[src/rtl/nibble_serial_addsub.sv]
// nibble_serial_addsub
//   W-bit two's-complement add/subtract built from a single 4-bit
//   carry-lookahead slice that is reused over NIBBLES clock cycles, LSB
//   nibble first. The carry between nibbles lives in a register.
//
//   Optional feature (macro ADDSUB_SAT_EN):
//     defined   : on signed overflow the result saturates to the max
//                 positive / max negative value, chosen by the sign of
//                 the effective operand A. ovfl and cout are unchanged.
//     undefined : the result wraps modulo 2^W.
//
//   Handshake: the controller may raise start at any time. It is accepted
//   only on a rising edge where ready=1; a/b/op_sub are captured on that
//   edge and may change afterwards. done pulses for one cycle when
//   result/ovfl/cout have been updated. start in RUN/DONE is dropped.
//
//   Ports:
//     clk        in   1   rising-edge clock
//     rst_n      in   1   asynchronous active-low reset
//     start      in   1   operation request
//     op_sub     in   1   0 = a+b, 1 = a-b (sampled with start)
//     a, b       in   W   operands (sampled with start)
//     ready      out  1   idle, start will be accepted
//     done       out  1   one-cycle completion pulse
//     result     out  W   sum/difference, held until next completion
//     ovfl       out  1   signed overflow of last operation
//     cout       out  1   carry out of MSB (sub: 1 = no borrow)
//     dbg_state  out  2   current FSM state (debug observation)

// 4-bit carry-lookahead adder slice.
//   i_a, i_b : nibble operands      i_cin  : carry in
//   o_sum    : nibble sum           o_cout : carry out of bit 3
//   o_ovfl   : signed overflow of this nibble (carry into bit 3 ^ out)
module nibble_serial_addsub_cla4 (
  input  logic [3:0] i_a,
  input  logic [3:0] i_b,
  input  logic       i_cin,
  output logic [3:0] o_sum,
  output logic       o_cout,
  output logic       o_ovfl
);
  logic [3:0] w_g;
  logic [3:0] w_p;
  logic [4:0] w_c;

  assign w_g = i_a & i_b;
  assign w_p = i_a ^ i_b;

  assign w_c[0] = i_cin;
  assign w_c[1] = w_g[0] | (w_p[0] & i_cin);
  assign w_c[2] = w_g[1] | (w_p[1] & w_g[0]) | (w_p[1] & w_p[0] & i_cin);
  assign w_c[3] = w_g[2] | (w_p[2] & w_g[1]) | (w_p[2] & w_p[1] & w_g[0])
                | (w_p[2] & w_p[1] & w_p[0] & i_cin);
  assign w_c[4] = w_g[3] | (w_p[3] & w_g[2]) | (w_p[3] & w_p[2] & w_g[1])
                | (w_p[3] & w_p[2] & w_p[1] & w_g[0])
                | (w_p[3] & w_p[2] & w_p[1] & w_p[0] & i_cin);

  assign o_sum  = w_p ^ w_c[3:0];
  assign o_cout = w_c[4];
  assign o_ovfl = w_c[4] ^ w_c[3];
endmodule

module nibble_serial_addsub #(
  parameter int NIBBLES = 4
) (
  input  logic                 clk,
  input  logic                 rst_n,
  input  logic                 start,
  input  logic                 op_sub,
  input  logic [4*NIBBLES-1:0] a,
  input  logic [4*NIBBLES-1:0] b,
  output logic                 ready,
  output logic                 done,
  output logic [4*NIBBLES-1:0] result,
  output logic                 ovfl,
  output logic                 cout,
  output logic [1:0]           dbg_state
);
  localparam int W  = 4 * NIBBLES;
  localparam int CW = (NIBBLES > 1) ? $clog2(NIBBLES) : 1;
  localparam logic [CW-1:0] LAST = CW'(NIBBLES - 1);

  localparam logic [1:0] S_IDLE = 2'd0;
  localparam logic [1:0] S_RUN  = 2'd1;
  localparam logic [1:0] S_DONE = 2'd2;

  logic [1:0]    r_state;
  logic [CW-1:0] r_cnt;
  logic          r_carry;
  logic [W-1:0]  r_op_a;
  logic [W-1:0]  r_op_b;     // already inverted for subtraction
  logic [W-1:0]  r_work;
  logic [W-1:0]  r_result;
  logic          r_ovfl;
  logic          r_cout;

  logic [3:0]    w_a_nib;
  logic [3:0]    w_b_nib;
  logic [3:0]    w_sum;
  logic          w_cout;
  logic          w_ovfl;
  logic [W-1:0]  w_work_next;
  logic [W-1:0]  w_result_next;

  assign w_a_nib = r_op_a[r_cnt*4 +: 4];
  assign w_b_nib = r_op_b[r_cnt*4 +: 4];

  nibble_serial_addsub_cla4 u_cla (
    .i_a    (w_a_nib),
    .i_b    (w_b_nib),
    .i_cin  (r_carry),
    .o_sum  (w_sum),
    .o_cout (w_cout),
    .o_ovfl (w_ovfl)
  );

  // Work register with the current nibble merged in; on the last nibble
  // this is the complete word that goes to result.
  always_comb begin
    w_work_next = r_work;
    w_work_next[r_cnt*4 +: 4] = w_sum;
  end

`ifdef ADDSUB_SAT_EN
  // On overflow both effective operands share a sign; that sign decides
  // which end of the range to clamp to.
  always_comb begin
    w_result_next = w_work_next;
    if (w_ovfl) begin
      w_result_next = r_op_a[W-1] ? {1'b1, {(W-1){1'b0}}}
                                  : {1'b0, {(W-1){1'b1}}};
    end
  end
`else
  assign w_result_next = w_work_next;
`endif

  always_ff @(posedge clk or negedge rst_n) begin
    if (!rst_n) begin
      r_state  <= S_IDLE;
      r_cnt    <= '0;
      r_carry  <= 1'b0;
      r_op_a   <= '0;
      r_op_b   <= '0;
      r_work   <= '0;
      r_result <= '0;
      r_ovfl   <= 1'b0;
      r_cout   <= 1'b0;
    end else begin
      case (r_state)
        S_IDLE: begin
          if (start) begin
            r_op_a  <= a;
            r_op_b  <= op_sub ? ~b : b;
            // Subtraction is a + ~b + 1: the +1 enters as the first carry.
            r_carry <= op_sub;
            r_cnt   <= '0;
            r_state <= S_RUN;
          end
        end
        S_RUN: begin
          r_work  <= w_work_next;
          r_carry <= w_cout;
          r_cnt   <= r_cnt + 1'b1;
          if (r_cnt == LAST) begin
            r_result <= w_result_next;
            r_ovfl   <= w_ovfl;
            r_cout   <= w_cout;
            r_cnt    <= '0;
            r_state  <= S_DONE;
          end
        end
        S_DONE: begin
          r_state <= S_IDLE;
        end
        default: begin
          r_state <= S_IDLE;
        end
      endcase
    end
  end

  assign ready     = (r_state == S_IDLE);
  assign done      = (r_state == S_DONE);
  assign result    = r_result;
  assign ovfl      = r_ovfl;
  assign cout      = r_cout;
  assign dbg_state = r_state;
endmodule

[config.mk]
export PLATFORM = ihp-sg13g2
export DESIGN_NAME = nibble_serial_addsub
export DESIGN_NICKNAME = d
export VERILOG_FILES = /design/src/rtl/nibble_serial_addsub.sv
export SDC_FILE = /design/constraint.sdc
export NUM_CORES = 1
export LEC_CHECK = 0
export BUFFER_PORTS_ARGS = -buffer_cell sg13g2_buf_2
export CAP_MARGIN = 5
export CORE_UTILIZATION = 42
export DETAILED_ROUTE_END_ITERATION = 10
export PLACE_DENSITY = 0.69
export SLEW_MARGIN = 20
export SYNTH_ARGS = -nofsm -noshare
export SYNTH_HDL_FRONTEND = slang
export SYNTH_SLANG_ARGS = --single-unit
[constraint.sdc]
create_clock -name clk -period 1.5 [get_ports clk]
set_input_delay 0.075 -clock clk [delete_from_list [all_inputs] [get_ports clk]]
set_output_delay 0.075 -clock clk [all_outputs]
set_load 0.005 [all_outputs]
==> results of run 1 <==
## power by group through the flow
stage	registers (µW)	logic, µW	clock network, µW
3_5_place_dp	4070	2770	0
6_report	4030	2880	1340
2_1_floorplan	3900	2170	0
4_1_cts	4050	2870	1370
3_3_place_gp	4060	2720	0
5_1_grt	4120	3190	1450
## path summary, 6_finish.rpt
| check | startpoint | cells after the start | endpoint | slack [ps] |
|---|---|---|---|---|
| min | start | 3 | dbg_state[0] | 50 |
| min in group asynchronous | rst_n | 2 | r_op_a[3] | 330 |
| max | r_cnt[0] | 7 | r_carry | 100 |
| min reg2reg | r_op_b[6] | 2 | r_op_b[6] | 280 |
| max in group asynchronous | rst_n | 4 | result[13] | 650 |
| max reg2reg | r_cnt[0] | 7 | r_carry | 100 |
## layer usage
metal,wire length (µm),part of all wire
Metal2,5672,0.55
Metal5,0,0
Metal3,4477,0.43
Metal4,203,0.020
## synthesized netlist by cell type
| cell | n |
|---|---|
| dfrbpq_1 | 67 |
| mux2_1 | 40 |
| nand2_1 | 25 |
| o21ai_1 | 23 |
| xnor2_1 | 22 |
| nor2_1 | 11 |
| buf_1 | 10 |
| nor3_1 | 10 |
| nand3_1 | 9 |
| mux4_1 | 8 |
| inv_1 | 7 |
| a21oi_1 | 6 |
| nand2b_1 | 5 |
| a21o_1 | 3 |
| a221oi_1 | 3 |
| a22oi_1 | 2 |
| buf_2 | 2 |
| buf_8 | 2 |
| nor2b_1 | 2 |
| xor2_1 | 2 |
| a21o_2 | 1 |
| and2_1 | 1 |
| buf_16 | 1 |
| nand2_2 | 1 |
| nand4_1 | 1 |
| nor4_1 | 1 |
| nor4_2 | 1 |
| or2_1 | 1 |
## through the flow
stage          setup WS [ps]  instances
6_report               103.3        413
5_1_grt                19.16        413
4_1_cts                20.61        411
3_5_place_dp           2.690        346
3_3_place_gp           55.15        346
2_1_floorplan          198.8        267
## repair_timing
action | in CTS | in global routing
pin swaps | 0 | 1
hold endpoints to repair | 33 | 0
hold buffers | 34 | 0
endpoints found under the setup margin | 1 | 19
resized for setup | 0 | 4
setup buffers | 1 | 2
gates cloned | 0 | 0
## state kept, by name (all words and copies together), names as in the netlist
signal     count
cout           1
dbg_state      2
ovfl           1
r_carry        1
r_cnt          2
r_op_a        16
r_op_b        16
r_work        12
result        16
## area by class of cell
type,count,area (µm²),area share
Sequential cell,67,3286,0.4384
Clock buffer,17,391.9,0.05229
Inverter,7,38.10,0.005084
Clock inverter,13,70.76,0.009441
Multi-Input combinational cell,178,2330,0.3108
Timing Repair Buffer,131,1379,0.1840
## worst reg2reg max path, stage delays in order, from the launching register on
cell	delay, ps
dfrbpq_2	250
buf_1	150
mux4_1	170
a22oi_1	110
a21o_2	170
buf_1	110
nand2b_1	130
a221oi_1	150
## cells by family after synthesis
logic type,after synthesis,share of synthesized area
AO/OA/AOI/OAI,38,0.06531
XOR/XNOR,24,0.05972
buffers and inverters,22,0.03795
flip-flops,67,0.5627
multiplexers,48,0.1767
AND/OR/NAND/NOR,68,0.09767
==> flow_summary.toml, run 1 <==
[die]
die_area_um2 = 23360
die_h_um = 152.9
core_area_um2 = 13280
nWellTaps = 0
die_w_um = 152.9
pin_count = 58
fp-row-count = 30
start_util = 0.4392

[final_layout]
antennaDiodeCount = 0
final_cell_mix = "dfrbpq_1 (65), buf_2 (62), mux2_1 (40)"
fill_cells = 690
final_common_cell = "dfrbpq_1"
nets = 438
final_area_um2 = 7495
post-route-util = 0.5643
drive_above_1_share = 0.2058
syn_to_final_growth_pct = 28.49

[cts]
cts_buffer_depth = 2
path_clk_slew_ps = 30
numCtsBuffers = 17
clock_latency_ps = 340
clkSinkCount = 67
htreeDepth = 4
cts_root_buf = "buf_4"
cts_tree = "done"

[sta]
fanout_violations = 1
finalSetupTns_ps = 0
finalHoldViolCount = 0
fin_worst_skew_ps = 12.11
fmaxAchievable_mhz = 716.0
max_slew_margin = 0.8779
rsz0062_at_grt = "false"
max_slew.worst_pin.slew_ps = 306.1
fin_hold_ws_ps = 54.05
period_share = 0.9311
drv_slew = 0
setup_viol = 0
min_period_ps = 1397

[synth]
ys_types = 28
ys_seq_area_frac = 0.5627
synth.area.top_cells = "dfrbpq_1 (56%), mux2_1 (12%), xnor2_1 (5.5%)"
avgSynthCellArea_um2 = 21.85
netlist_instances = 267
yosys.area.top_type = "dfrbpq_1"
synth_top_area_frac = 0.5627
syn_area_um2 = 5833
syn-num-nets = 303
yosysWarnings = 1
ys_ff_latch = 67

[grt]
grt_pass1_wl_um = 16360
metal4_usage = 0
overflow = 0
grt_max_degree = 17
grt_use_metal3 = 0.09619
track_usage = 0.06300
globalRoutemetal2Util = 0.1640
antenna_found_initial = 0
top_usage_layer = "Metal2"
grt_pass1_vias = 2541

[worst_setup_path]
worstSetupStartpointType = "flip-flop"
crit_required_ps = 1690
crit_type = "reg -> reg"
crit_top_cell = "buf_1"
critPathMaxFanout = 5
slowest_delay_ps = 250
cp_slowest_cell = "dfrbpq_2"
cp-end-kind = "flip-flop"
critPathBufInv = 2
crit_chain = "buf_1 > mux4_1 > a22oi_1 > a21o_2 > buf_1 > nand2b_1 > a221oi_1"
critical_path_arrival_ps = 1580
crit_family = "compound AO/OA/AOI/OAI gates"

[place]
place_area_um2 = 6447
hpwl_um = 7643
gp_congestion = 0.5106
port_buffers = 57

[power]
power_frac_seq = 0.488
irDropWorstVdd_v = 0.01542
swShare = 0.2710
power_density_nw_per_um2 = 1102
power_frac_comb = 0.349
p_sw_uw = 2237
p_total_uw = 8256
leakage_uw = 0.4188
clkPwrFrac = 0.163
p_int_uw = 6019

[routing]
post_drt_wl_per_cell_um = 25.07
vias = 2374
drtIter0Drc = 107
first_pass_iters = 4
routed_via_density = 5.748
remaining_drc_errors = 0
routed_wl_um = 10350
antenna_left = 0

[run_status]
violations = "max-fanout violations"
status = "finished, violations left"

[worst_hold_path]
hp-class = "in -> reg"

[run]
max_cap_violations = 0
(Power assumes the default switching activity.)
==> run 2, diff against run 1 <==
--- a/config.mk
+++ b/config.mk
@@ -9,7 +9,7 @@
 export CAP_MARGIN = 5
 export CORE_UTILIZATION = 42
 export DETAILED_ROUTE_END_ITERATION = 10
-export PLACE_DENSITY = 0.69
+export PLACE_DENSITY = 0.71
 export SLEW_MARGIN = 20
 export SYNTH_ARGS = -nofsm -noshare
 export SYNTH_HDL_FRONTEND = slang
==> constraint.sdc (replaced) <==
create_clock -name clk -period 1.1 [get_ports clk]
set_input_delay 0.055 -clock clk [delete_from_list [all_inputs] [get_ports clk]]
set_output_delay 0.055 -clock clk [all_outputs]
set_load 0.005 [all_outputs]
==> flow_summary.toml, run 2 (synthesis gave the netlist of run 1 again) <==
[die]
die_area_um2 = 23360
nWellTaps = 0
fp-row-count = 30
core_area_um2 = 13280
pin_count = 58
start_util = 0.4392
die_w_um = 152.9
die_h_um = 152.9

[worst_setup_path]
cp-end-kind = "flip-flop"
crit_required_ps = 1320
crit_type = "reg -> reg"
r2r-start = "r_cnt[0]"
critical_path_arrival_ps = 1550
worstSetupStartpointType = "flip-flop"
crit_start = "r_cnt[0]"
reg2regPathDepth = 7
critPathMaxFanout = 5

[routing]
routed_via_density = 5.591
antenna_left = 0
first_pass_iters = 4
vias = 2628
routed_wl_um = 11520
drtIter0Drc = 137
remaining_drc_errors = 0
post_drt_wl_per_cell_um = 24.50

[final_layout]
final_common_cell = "buf_2"
syn_to_final_growth_pct = 38.69
drive_above_1_share = 0.2404
nets = 495
final_cell_mix = "buf_2 (74), buf_1 (67), dfrbpq_1 (66)"
fill_cells = 669
antennaDiodeCount = 0

[power]
power_density_nw_per_um2 = 1531
p_total_uw = 12390
leakage_uw = 0.3877
irDropWorstVdd_v = 0.02604

[grt]
grt_pass1_wl_um = 18200
overflow = 0
grt_max_degree = 17
metal4_usage = 0.001368
antenna_found_initial = 0
grt_pass1_vias = 2819
top_usage_layer = "Metal2"
grt_use_metal3 = 0.1005
globalRoutemetal2Util = 0.1880
track_usage = 0.06974

[cts]
clkSinkCount = 67
cts_buffer_depth = 2
path_clk_slew_ps = 30
cts_root_buf = "buf_4"
cts_tree = "done"
numCtsBuffers = 17
clock_latency_ps = 340
htreeDepth = 4

[sta]
rsz0062_at_grt = "true"
fin_ws_ps = -228.4
finalSetupTns_ps = -3262
max_slew_margin = 0.9072
period_share = 1.208
min_period_ps = 1328
max_slew.worst_pin.slew_ps = 232.6
drv_slew = 0
fanout_violations = 1
fin_worst_skew_ps = 4.608
finalHoldViolCount = 0
setup_viol = 20
fmaxAchievable_mhz = 752.8

[place]
port_buffers = 57
hpwl_um = 8548
gp_congestion = 0.5138

[worst_hold_path]
min_path_cells = 3
min-delay-start = "start"
hp-class = "in -> reg"

[run_status]
violations = "max-fanout violations, negative setup slack"
status = "finished, violations left"

[run]
max_cap_violations = 0
==> run 2: timing repair <==
action / CTS / global route
endpoints found under the setup margin: 31 / 40
hold buffers: 35 / 0
pin swaps: 5 / 9
setup buffers: 4 / 5
hold endpoints to repair: 34 / 0
gates resized for setup: 4 / 15
==> run 2: final cells by class <==
cell class	count	area, µm²	area share
Clock buffer	17	391.9	0.04844
Clock inverter	13	70.76	0.008746
Inverter	7	39.92	0.004934
Multi-Input combinational cell	178	2355	0.2911
Sequential cell	67	3284	0.4059
Timing Repair Buffer	188	1949	0.2409
==> run 2: per-stage QoR <==
stage / hold slack [ps] / cells / area [µm²] / setup WS (ps) / util
finish: 51.12 / 470 / 8090 / -228.4 / 0.6092
global route: 55.49 / 470 / 8090 / -306.4 / 0.6092
CTS: 18.26 / 466 / 7994 / -209.8 / 0.6019
detailed placement: 249.6 / 399 / 6933 / -277.8 / 0.5220
global placement: 248.2 / 399 / 6933 / -183.0 / 0.5220
floorplan: 152.0 / 267 / 5837 / -194.5 / -
==> run 2: final timing paths <==
path                           endpoint  slack (ps)
setup reg to reg              r_work[6]        -230
max in group asynchronous     result[4]         370
min in group asynchronous      r_cnt[0]         320
hold / removal             dbg_state[0]          50
hold reg to reg               r_op_b[6]         290
setup / recovery              r_work[6]        -230
==> run 2: report_power, final <==
group,switching [µW],internal [µW],total (µW)
logic,2280,2820,5100
registers,445,5000,5440
clock network,715,1130,1850
total,3440,8950,12400
==> run 2: critical path: stages, from the launching register on <==
cell and delay, ps:
dfrbpq_2 240, mux4_1 280, buf_1 80, a22oi_1 120
a21o_2 170, xnor2_1 100, buf_2 120, mux2_1 100
==> run 2: metal layers <==
metal / routed length, µm / part of all wire
Metal2: 6617 / 0.57
Metal3: 4661 / 0.40
Metal4: 238 / 0.021
Metal5: 0 / 0
==> run 3, diff against run 2 <==
==> constraint.sdc (replaced) <==
create_clock -name clk -period 1.1 [get_ports clk]
set_input_delay 0.11 -clock clk [delete_from_list [all_inputs] [get_ports clk]]
set_output_delay 0.11 -clock clk [all_outputs]
set_load 0.005 [all_outputs]
==> flow_summary.toml, run 3 (synthesis gave the netlist of run 1 again) <==
[worst_hold_path]
min_path_cells = 3
whs_endpoint = "r_op_b[9]"
hp-class = "in -> reg"
min-delay-start = "b[9]"

[worst_setup_path]
critical_path_arrival_ps = 1540
crit_start = "r_cnt[0]"
crit_type = "reg -> reg"
r2r_slack_ps = -220
cp-end-kind = "flip-flop"
timing.rr.end = "r_work[10]"
r2r-start = "r_cnt[0]"
crit_top_cell = "buf_2"
critPathMaxFanout = 5
crit_family = "multiplexers"
slowest_delay_ps = 250
crit_required_ps = 1320
reg2regPathDepth = 7
cp_slowest_cell = "mux4_1"
worstSetupStartpointType = "flip-flop"
critPathBufInv = 2
crit_chain = "buf_2 > mux4_1 > a22oi_1 > a21o_2 > xnor2_1 > buf_2 > mux2_1"

[power]
power_frac_seq = 0.437
swShare = 0.2749
power_frac_comb = 0.417
p_int_uw = 9027
p_total_uw = 12450
power_density_nw_per_um2 = 1534
leakage_uw = 0.3933
p_sw_uw = 3422
clkPwrFrac = 0.146
irDropWorstVdd_v = 0.02148

[final_layout]
multi_input_area_um2 = 2393
antennaDiodeCount = 0
stdcell_count = 466
final_common_cell = "buf_2"
nets = 491
final_cell_mix = "buf_2 (76), dfrbpq_1 (66), buf_1 (64)"
regArea_um2 = 3284
syn_to_final_growth_pct = 39.10
drive_above_1_share = 0.2575
fill_cells = 651
final_area_um2 = 8114

[place]
hpwl_um = 8184
port_buffers = 57
gp_congestion = 0.5118
place_area_um2 = 6918
dp_cells = 396

[die]
die_h_um = 152.9
nWellTaps = 0
core_area_um2 = 13280
fp-row-count = 30
die_area_um2 = 23360
start_util = 0.4392
pin_count = 58
die_w_um = 152.9

[sta]
rsz0062_at_grt = "true"
period_share = 1.198
fin_hold_ws_ps = 20.77
max_slew_margin = 0.9038
setup_viol = 19
min_period_ps = 1317
fin_ws_ps = -217.5
fmaxAchievable_mhz = 759.0
fin_worst_skew_ps = 5.030
drv_slew = 0
fanout_violations = 1
max_slew.worst_pin.slew_ps = 241.2
finalHoldViolCount = 0

[routing]
routed_wl_um = 11110
drtIter0Drc = 125
routed_via_density = 5.554
antenna_left = 0
vias = 2588
first_pass_iters = 4
post_drt_wl_per_cell_um = 23.83
remaining_drc_errors = 0

[cts]
cts_buffer_depth = 2
numCtsBuffers = 17
htreeDepth = 4
cts_root_buf = "buf_4"
clkSinkCount = 67
path_clk_slew_ps = 30
cts_tree = "done"
clock_latency_ps = 330

[grt]
track_usage = 0.06678
grt_pass1_wl_um = 17530
antenna_found_initial = 0
grt_pass1_vias = 2680
grt_max_degree = 17
overflow = 0

[run_status]
violations = "max-fanout violations, negative setup slack"
status = "finished, violations left"

[run]
max_cap_violations = 0
==> run 3: changes by cell type in the layout (fill, tap and decap cells not counted), sizes merged <==
cell,change
dlygate4sd3,-3
buf,-1
==> run 3: tightest hold or removal path: cells and delay by family <==
family	cells	cell delay, ps
AO/OA/AOI/OAI	1	60
XOR/XNOR	1	90
buffers and inverters	1	60
==> run 3: timing repair <==
action / in CTS / in global routing
resized for setup: 14 / 10
endpoints found under the setup margin: 31 / 52
hold endpoints to repair: 31 / 0
setup buffers: 6 / 4
pin swaps: 14 / 9
hold buffers: 32 / 0
==> run 3: layout make-up <==
cell class / instances / area share
clock inverters: 13 / 0.008721
flip-flops and latches: 67 / 0.4047
clock buffers: 17 / 0.04830
inverters: 7 / 0.004696
multi-input cells: 178 / 0.2949
repair buffers: 184 / 0.2386
==> run 3: power groups by stage <==
| stage | logic, µW | clock network (µW) | registers, µW |
|---|---|---|---|
| 3_3_place_gp | 4510 | 0 | 5460 |
| 2_1_floorplan | 2970 | 0 | 5320 |
| 4_1_cts | 5040 | 1860 | 5460 |
| 5_1_grt | 5690 | 1980 | 5540 |
| 6_report | 5190 | 1820 | 5430 |
| 3_5_place_dp | 4640 | 0 | 5480 |
==> run 3: per-layer routing <==
layer   up-vias  track usage  routed length [µm]
Metal3       56       0.1008                4588
Metal1     1391            -                   -
Metal5        -            0                   0
Metal4        0            0                 336
Metal2     1141       0.1753                6179
==> run 3: through the flow <==
stage / setup WS [ps] / setup TNS (ps) / utilization
after floorplan: -194.5 / -1562 / -
after global placement: -180.2 / -3320 / 0.5209
after detailed placement: -242.0 / -4153 / 0.5209
after CTS: -192.4 / -3077 / 0.6038
after global routing: -257.2 / -4160 / 0.6109
final: -217.5 / -3165 / 0.6109
==> run 3: worst max path at each step <==
stage,endpoint,slack [ps],cells past startpoint
global route,r_work[5],-260,7
global placement,r_work[11],-180,8
detailed placement,r_work[11],-240,8
finish,r_work[10],-220,7
floorplan,ovfl,-190,6
CTS,r_work[1],-190,7
